===== src/rtl/sipo_deser_pkg.sv =====
// Shared definitions for the serial-in parallel-out receiver.
// Optional feature macro: SIPO_PARITY_EN (adds one even-parity bit per frame).
package sipo_deser_pkg;

    // Bit-order and parity conventions shared with the transmitter end of the link
    localparam int unsigned SR_DEFAULT_WIDTH = 4;
    localparam bit          SR_MSB_FIRST     = 1'b1;
    localparam bit          SR_PARITY_EVEN   = 1'b0;

`ifdef SIPO_PARITY_EN
    localparam int unsigned PARITY_BITS = 1;
`else
    localparam int unsigned PARITY_BITS = 0;
`endif

    // Receiver phase, decoded from the bit counter
    typedef enum logic {
        StIdle,
        StRecv
    } rx_state_e;

    // Number of serial bits that make up one frame
    function automatic int unsigned frame_len(input int unsigned width);
        return width + PARITY_BITS;
    endfunction

endpackage


===== src/rtl/sipo_bitcnt.sv =====
// Mod-FRAME bit counter for the SIPO receiver: advances on en, sync clear, async active-low reset.
module sipo_bitcnt #(
    parameter int unsigned FRAME = 4,
    parameter int unsigned CW    = $clog2(FRAME)
) (
    input  logic          clk,
    input  logic          reset_,
    input  logic          clear,
    input  logic          en,
    output logic [CW-1:0] cnt,
    output logic          last
);

    localparam logic [CW-1:0] CntLast = CW'(FRAME - 1);

    logic [CW-1:0] cnt_q, cnt_d;

    // Next count: clear wins, wrap after the final bit of the frame
    always_comb begin
        cnt_d = cnt_q;
        if (clear) begin
            cnt_d = '0;
        end else if (en) begin
            cnt_d = (cnt_q == CntLast) ? '0 : cnt_q + CW'(1);
        end
    end

    // Counter register
    always_ff @(posedge clk or negedge reset_) begin
        if (!reset_) begin
            cnt_q <= '0;
        end else begin
            cnt_q <= cnt_d;
        end
    end

    assign cnt  = cnt_q;
    assign last = (cnt_q == CntLast);

endmodule


===== src/rtl/sipo_deser.sv =====
// Serial-in parallel-out receiver: assembles WIDTH-bit words from a serial stream and
// delivers them through a one-entry valid/ready holding register.
// Optional feature macro: SIPO_PARITY_EN (frame carries a trailing even-parity bit).
module sipo_deser
    import sipo_deser_pkg::*;
#(
    parameter int unsigned WIDTH = SR_DEFAULT_WIDTH
) (
    input  logic             clk,
    input  logic             reset_,
    input  logic             clear,
    input  logic             sin,
    input  logic             sin_valid,
    output logic [WIDTH-1:0] pout,
    output logic             pout_valid,
    input  logic             pout_ready,
    output logic             busy,
    output logic             overrun,
    output logic             parity_err
);

    localparam int unsigned FRAME = frame_len(WIDTH);
    localparam int unsigned CW    = $clog2(FRAME);

    logic [CW-1:0]    cnt;
    logic             cnt_last;
    logic             complete;
    logic             data_bit;
    logic [WIDTH-1:0] sr_shift;
    logic [WIDTH-1:0] word_new;
    logic             perr_new;
    rx_state_e        state;

    logic [WIDTH-1:0] sr_q, sr_d;
    logic [WIDTH-1:0] pout_q, pout_d;
    logic             pout_valid_q, pout_valid_d;
    logic             overrun_q, overrun_d;

    sipo_bitcnt #(
        .FRAME (FRAME),
        .CW    (CW)
    ) u_bitcnt (
        .clk    (clk),
        .reset_ (reset_),
        .clear  (clear),
        .en     (sin_valid),
        .cnt    (cnt),
        .last   (cnt_last)
    );

    // Phase decode; the counter itself is the frame state
    always_comb begin
        state = (cnt != '0) ? StRecv : StIdle;
        busy  = (state == StRecv);
    end

    // Word assembly: shift path, completed word and its parity result
    always_comb begin
        sr_shift = SR_MSB_FIRST ? {sr_q[WIDTH-2:0], sin} : {sin, sr_q[WIDTH-1:1]};
        complete = sin_valid & cnt_last & ~clear;
`ifdef SIPO_PARITY_EN
        // Parity bit occupies the slot after the data bits and never enters sr
        data_bit = (cnt != CW'(WIDTH));
        word_new = sr_q;
        perr_new = (^{sr_q, sin}) ^ SR_PARITY_EVEN;
`else
        data_bit = 1'b1;
        word_new = sr_shift;
        perr_new = 1'b0;
`endif
    end

    // Shift register next state: clear flushes, idle cycles freeze
    always_comb begin
        sr_d = sr_q;
        if (clear) begin
            sr_d = '0;
        end else if (sin_valid && data_bit) begin
            sr_d = sr_shift;
        end
    end

    // Holding register, valid flag and sticky overrun
    always_comb begin
        pout_d       = pout_q;
        pout_valid_d = pout_valid_q;
        overrun_d    = overrun_q;
        if (clear) begin
            pout_valid_d = 1'b0;
            overrun_d    = 1'b0;
        end else if (complete) begin
            if (!pout_valid_q || pout_ready) begin
                // Back-to-back load keeps valid high across the handshake
                pout_d       = word_new;
                pout_valid_d = 1'b1;
            end else begin
                overrun_d = 1'b1;
            end
        end else if (pout_valid_q && pout_ready) begin
            pout_valid_d = 1'b0;
        end
    end

    // State registers
    always_ff @(posedge clk or negedge reset_) begin
        if (!reset_) begin
            sr_q         <= '0;
            pout_q       <= '0;
            pout_valid_q <= 1'b0;
            overrun_q    <= 1'b0;
        end else begin
            sr_q         <= sr_d;
            pout_q       <= pout_d;
            pout_valid_q <= pout_valid_d;
            overrun_q    <= overrun_d;
        end
    end

`ifdef SIPO_PARITY_EN
    logic perr_q, perr_d;

    // Parity flag travels with the word into the holding register
    always_comb begin
        perr_d = perr_q;
        if (complete && (!pout_valid_q || pout_ready)) begin
            perr_d = perr_new;
        end
    end

    // Parity flag register
    always_ff @(posedge clk or negedge reset_) begin
        if (!reset_) begin
            perr_q <= 1'b0;
        end else begin
            perr_q <= perr_d;
        end
    end

    assign parity_err = perr_q;
`else
    logic unused_perr;
    assign unused_perr = perr_new;
    assign parity_err  = 1'b0;
`endif

    assign pout       = pout_q;
    assign pout_valid = pout_valid_q;
    assign overrun    = overrun_q;

endmodule


===== config.mk =====
export PLATFORM = ihp-sg13g2
export DESIGN_NAME = sipo_deser
export DESIGN_NICKNAME = d
export VERILOG_FILES = /design/src/rtl/sipo_deser_pkg.sv /design/src/rtl/sipo_bitcnt.sv /design/src/rtl/sipo_deser.sv
export SDC_FILE = /design/constraint.sdc
export NUM_CORES = 1
export LEC_CHECK = 0
export BUFFER_PORTS_ARGS = -buffer_cell sg13g2_buf_2
export CAP_MARGIN = 20
export CORE_AREA = 20 20 83 86
export DETAILED_ROUTE_END_ITERATION = 8
export DIE_AREA = 0 0 103 106
export GPL_TIMING_DRIVEN = 0
export PLACE_DENSITY = 0.51
export SLEW_MARGIN = 20
export SYNTH_ARGS = -nofsm -noshare
export SYNTH_HDL_FRONTEND = slang
export SYNTH_HIERARCHICAL = 1
export SYNTH_SLANG_ARGS = --single-unit
export TNS_END_PERCENT = 30

===== constraint.sdc =====
create_clock -name clk -period 1.2 [get_ports clk]
set_input_delay 0 -clock clk [delete_from_list [all_inputs] [get_ports clk]]
set_output_delay 0 -clock clk [all_outputs]
set_load 0.03 [all_outputs]

==> results.sh <==
export IMPL_fin_crit_ns=0.953
export IMPL_p_sw_uw=124
export IMPL_worst_path_max_fanout=8
export IMPL_rsz0062_at_grt="no"
export IMPL_cp_end_kind="flop"
export IMPL_p_sw_share_pct=17.1
export IMPL_drv_fanout=0
export IMPL_tightest_slew_ns=0.222
export IMPL_synth_most_common_cell="dfrbpq_1"
export IMPL_worst_setup_path_type="in2reg"
export IMPL_p_seq_share_pct=72.4
export IMPL_vias=319
export IMPL_cap_violations=0
export IMPL_synth_avg_cell_area_um2=20.6
export IMPL_required_ns=1.26
export IMPL_grt_ovfl_total=0
export IMPL_min_path_type="in2reg"
export IMPL_syn_cell_area_um2=867
export IMPL_port_buffers=12
export IMPL_grt_max_degree=9
export IMPL_grt_use_total_pct=2.20
export IMPL_clock_sinks=11
export IMPL_rows=16
export IMPL_max_freq_mhz=1050
export IMPL_numCtsBuffers=3
export IMPL_setup_violations=0
export IMPL_synth_top_area_share_pct=62.1
export IMPL_nets=69
export IMPL_start_kind="input port"
export IMPL_gp_congestion=0.501
export IMPL_syn_num_nets=48
export IMPL_core_area_um2=3770
export IMPL_ys_ff_latch=11
export IMPL_power_density_nw_per_um2=691
export IMPL_grt_pass1_wl_um=2430
export IMPL_num_antenna_cells=0
export IMPL_regArea_um2=539
export IMPL_first_pass_iters=2
export IMPL_netlist_top_cells_count="dfrbpq_1 (11), mux2_1 (5), a21oi_1 (4)"
export IMPL_synthFlopType="dfrbpq_1"
export IMPL_die_h_um=106
export IMPL_relSlewSlack_pct=91.1
export IMPL_r2r_cells=4
export IMPL_ff2ff_setup_slack_ns=0.28
export IMPL_multi_input_area_um2=308
export IMPL_period_share_pct=79.5
export IMPL_syn_to_final_growth_pct=20.7
export IMPL_drive_above_1_share_pct=30.6
export IMPL_viasPerCell=5.15
export IMPL_clk_latency_ns=0.17
export IMPL_wirelength_um=1440
export IMPL_cellInternalPower_uw=599
export IMPL_post_place_ws_ns=0.274
export IMPL_yosys_area_top_type="dfrbpq_1"
export IMPL_synth_cells=42
export IMPL_crit_end="pout[0]"
export IMPL_fp_dieW_um=103
export IMPL_setup_tns_ns=0
export IMPL_grt_pass1_vias=383
export IMPL_num_fill_cells=265
export IMPL_reg2reg_from="u_bitcnt/cnt[0]"
export IMPL_peakVddDrop_v=0.000761
export IMPL_io_pins=14
export IMPL_cts_buffer_depth=2
export IMPL_dpl_hpwl_um=1130
export IMPL_route_detailed_drc=0
export IMPL_setup_ws_ns=0.247
export IMPL_pwr_share_comb_pct=9.4
export IMPL_fin_skew_ns=0.00272
export IMPL_design_die_area_um2=10900
export IMPL_clockPowerShare_pct=18.2
export IMPL_cts_root_buf="buf_2"
export IMPL_outcome="completed"
export IMPL_dp_cells=57
export IMPL_postCtsSetupBuffers=0
export IMPL_hold_viol_final=0
export IMPL_critPathLaunch="clear"
export IMPL_tap_cells=0
export IMPL_post_drt_wl_per_cell_um=23.3
export IMPL_ys_top_cells_by_area="dfrbpq_1 (62%), mux2_1 (10%), a21oi_1 (4.2%)"
export IMPL_cp_arrival_ns=1.01
export IMPL_clk_pin_slew_worst_paths_ns=0.07
export IMPL_postRouteAntennaNets=0
export IMPL_drt_iter0_markers=15
export IMPL_initial_core_util_pct=23.0
export IMPL_cts_resized=0
export IMPL_synthesis_yosys_warnings=4
export IMPL_drv_slew=0
export IMPL_grt_antenna_before_repair=0
export IMPL_final_cells=62
export IMPL_h_tree_depth=1
export IMPL_p_leak_uw=0.173
export IMPL_cts_tree="done"
export IMPL_synth_seq_area_share_pct=62.1
export IMPL_ys_types=17
export IMPL_r2r_end="pout[0]"
==> sequential cells by signal (all words and copies together) (netlist names) <==
| signal | flops |
|---|---|
| pout | 4 |
| sr_q | 3 |
| u_bitcnt/cnt | 2 |
| overrun | 1 |
| pout_valid | 1 |
==> final cells by class <==
class / instances / share of cell area (%)
flip-flops and latches: 11 / 51.5
multi-input cells: 28 / 29.5
repair buffers: 16 / 14.0
clock buffers: 3 / 2.60
plain buffers: 1 / 0.693
tie cells: 1 / 0.693
clock inverters: 1 / 0.520
inverters: 1 / 0.520
==> logic make-up (layout without fill, tap and decap cells) <==
group,count (synthesis),count (layout),synth area share [%]
mux,5,5,10.5
compound gates,4,4,4.18
simple gates,18,18,19.2
flops,11,11,62.1
other cells,1,1,0.837
buf+inv,2,22,1.46
xor+xnor,1,1,1.67
==> cell usage in the layout, fill, tap and decap left out <==
cell	Yosys	final
and2_1	1	1
tielo	1	1
inv_1	1	2
mux2_1	5	5
dlygate4sd3_1	0	1
nor2_1	3	3
or2_1	1	1
buf_2	0	15
nor3_2	1	1
nand3_1	1	1
buf_1	1	4
dfrbpq_1	11	11
a21oi_1	4	4
nand2_2	2	2
xnor2_1	1	1
nand2b_1	3	3
nor2b_1	2	2
nor2b_2	1	1
nand2_1	3	3
==> critical path, cell delays in order <==
cell           delay (ns)
dlygate4sd3_1        0.36
buf_2                0.08
buf_1                0.14
nor3_2               0.23
mux2_1               0.21
==> power by group through the flow <==
stage	clock (uW)	combinational, uW	sequential [uW]
3_5_place_dp	0	67.4	534
4_1_cts	135	69.7	524
3_3_place_gp	0	65.0	534
6_report	132	67.8	524
5_1_grt	153	75.8	524
2_1_floorplan	0	26.9	542
==> metal layers <==
metal | part of all wire (%) | wire (um) | GRT usage [%]
Metal4 | 2.5 | 36 | 0
Metal2 | 50 | 727 | 5.75
Metal5 | 0 | 0 | 0
Metal3 | 47 | 679 | 3.39
==> per-stage QoR <==
stage	utilization, %	hold slack (ns)	instance area (um2)	power (uW)
finish	27.7	0.0103	1050	724
CTS	27.7	0.00374	1050	729
detailed placement	26.4	0.129	998	601
floorplan	-	0.0527	867	569
global route	27.7	0.0102	1050	753
global placement	25.9	0.180	976	599
==> how the worst min path moves through the flow <==
stage | start | to | slack (ns) | cells past startpoint
3_3_place_gp | sin | sr_q[0] | 0.18 | 3
4_1_cts | sin | sr_q[0] | 0.004 | 3
5_1_grt | reset_ | sr_q[2] | 0.01 | 1
3_5_place_dp | clear | overrun | 0.13 | 2
6_report | sin | sr_q[0] | 0.01 | 3
2_1_floorplan | clear | overrun | 0.05 | 1
==> timing repair <==
item                                   4_1_cts  5_1_grt
endpoints found under the hold margin        1        0
setup endpoints to repair                    0        0
hold buffers                                 1        0
(Power assumes the default switching activity.)
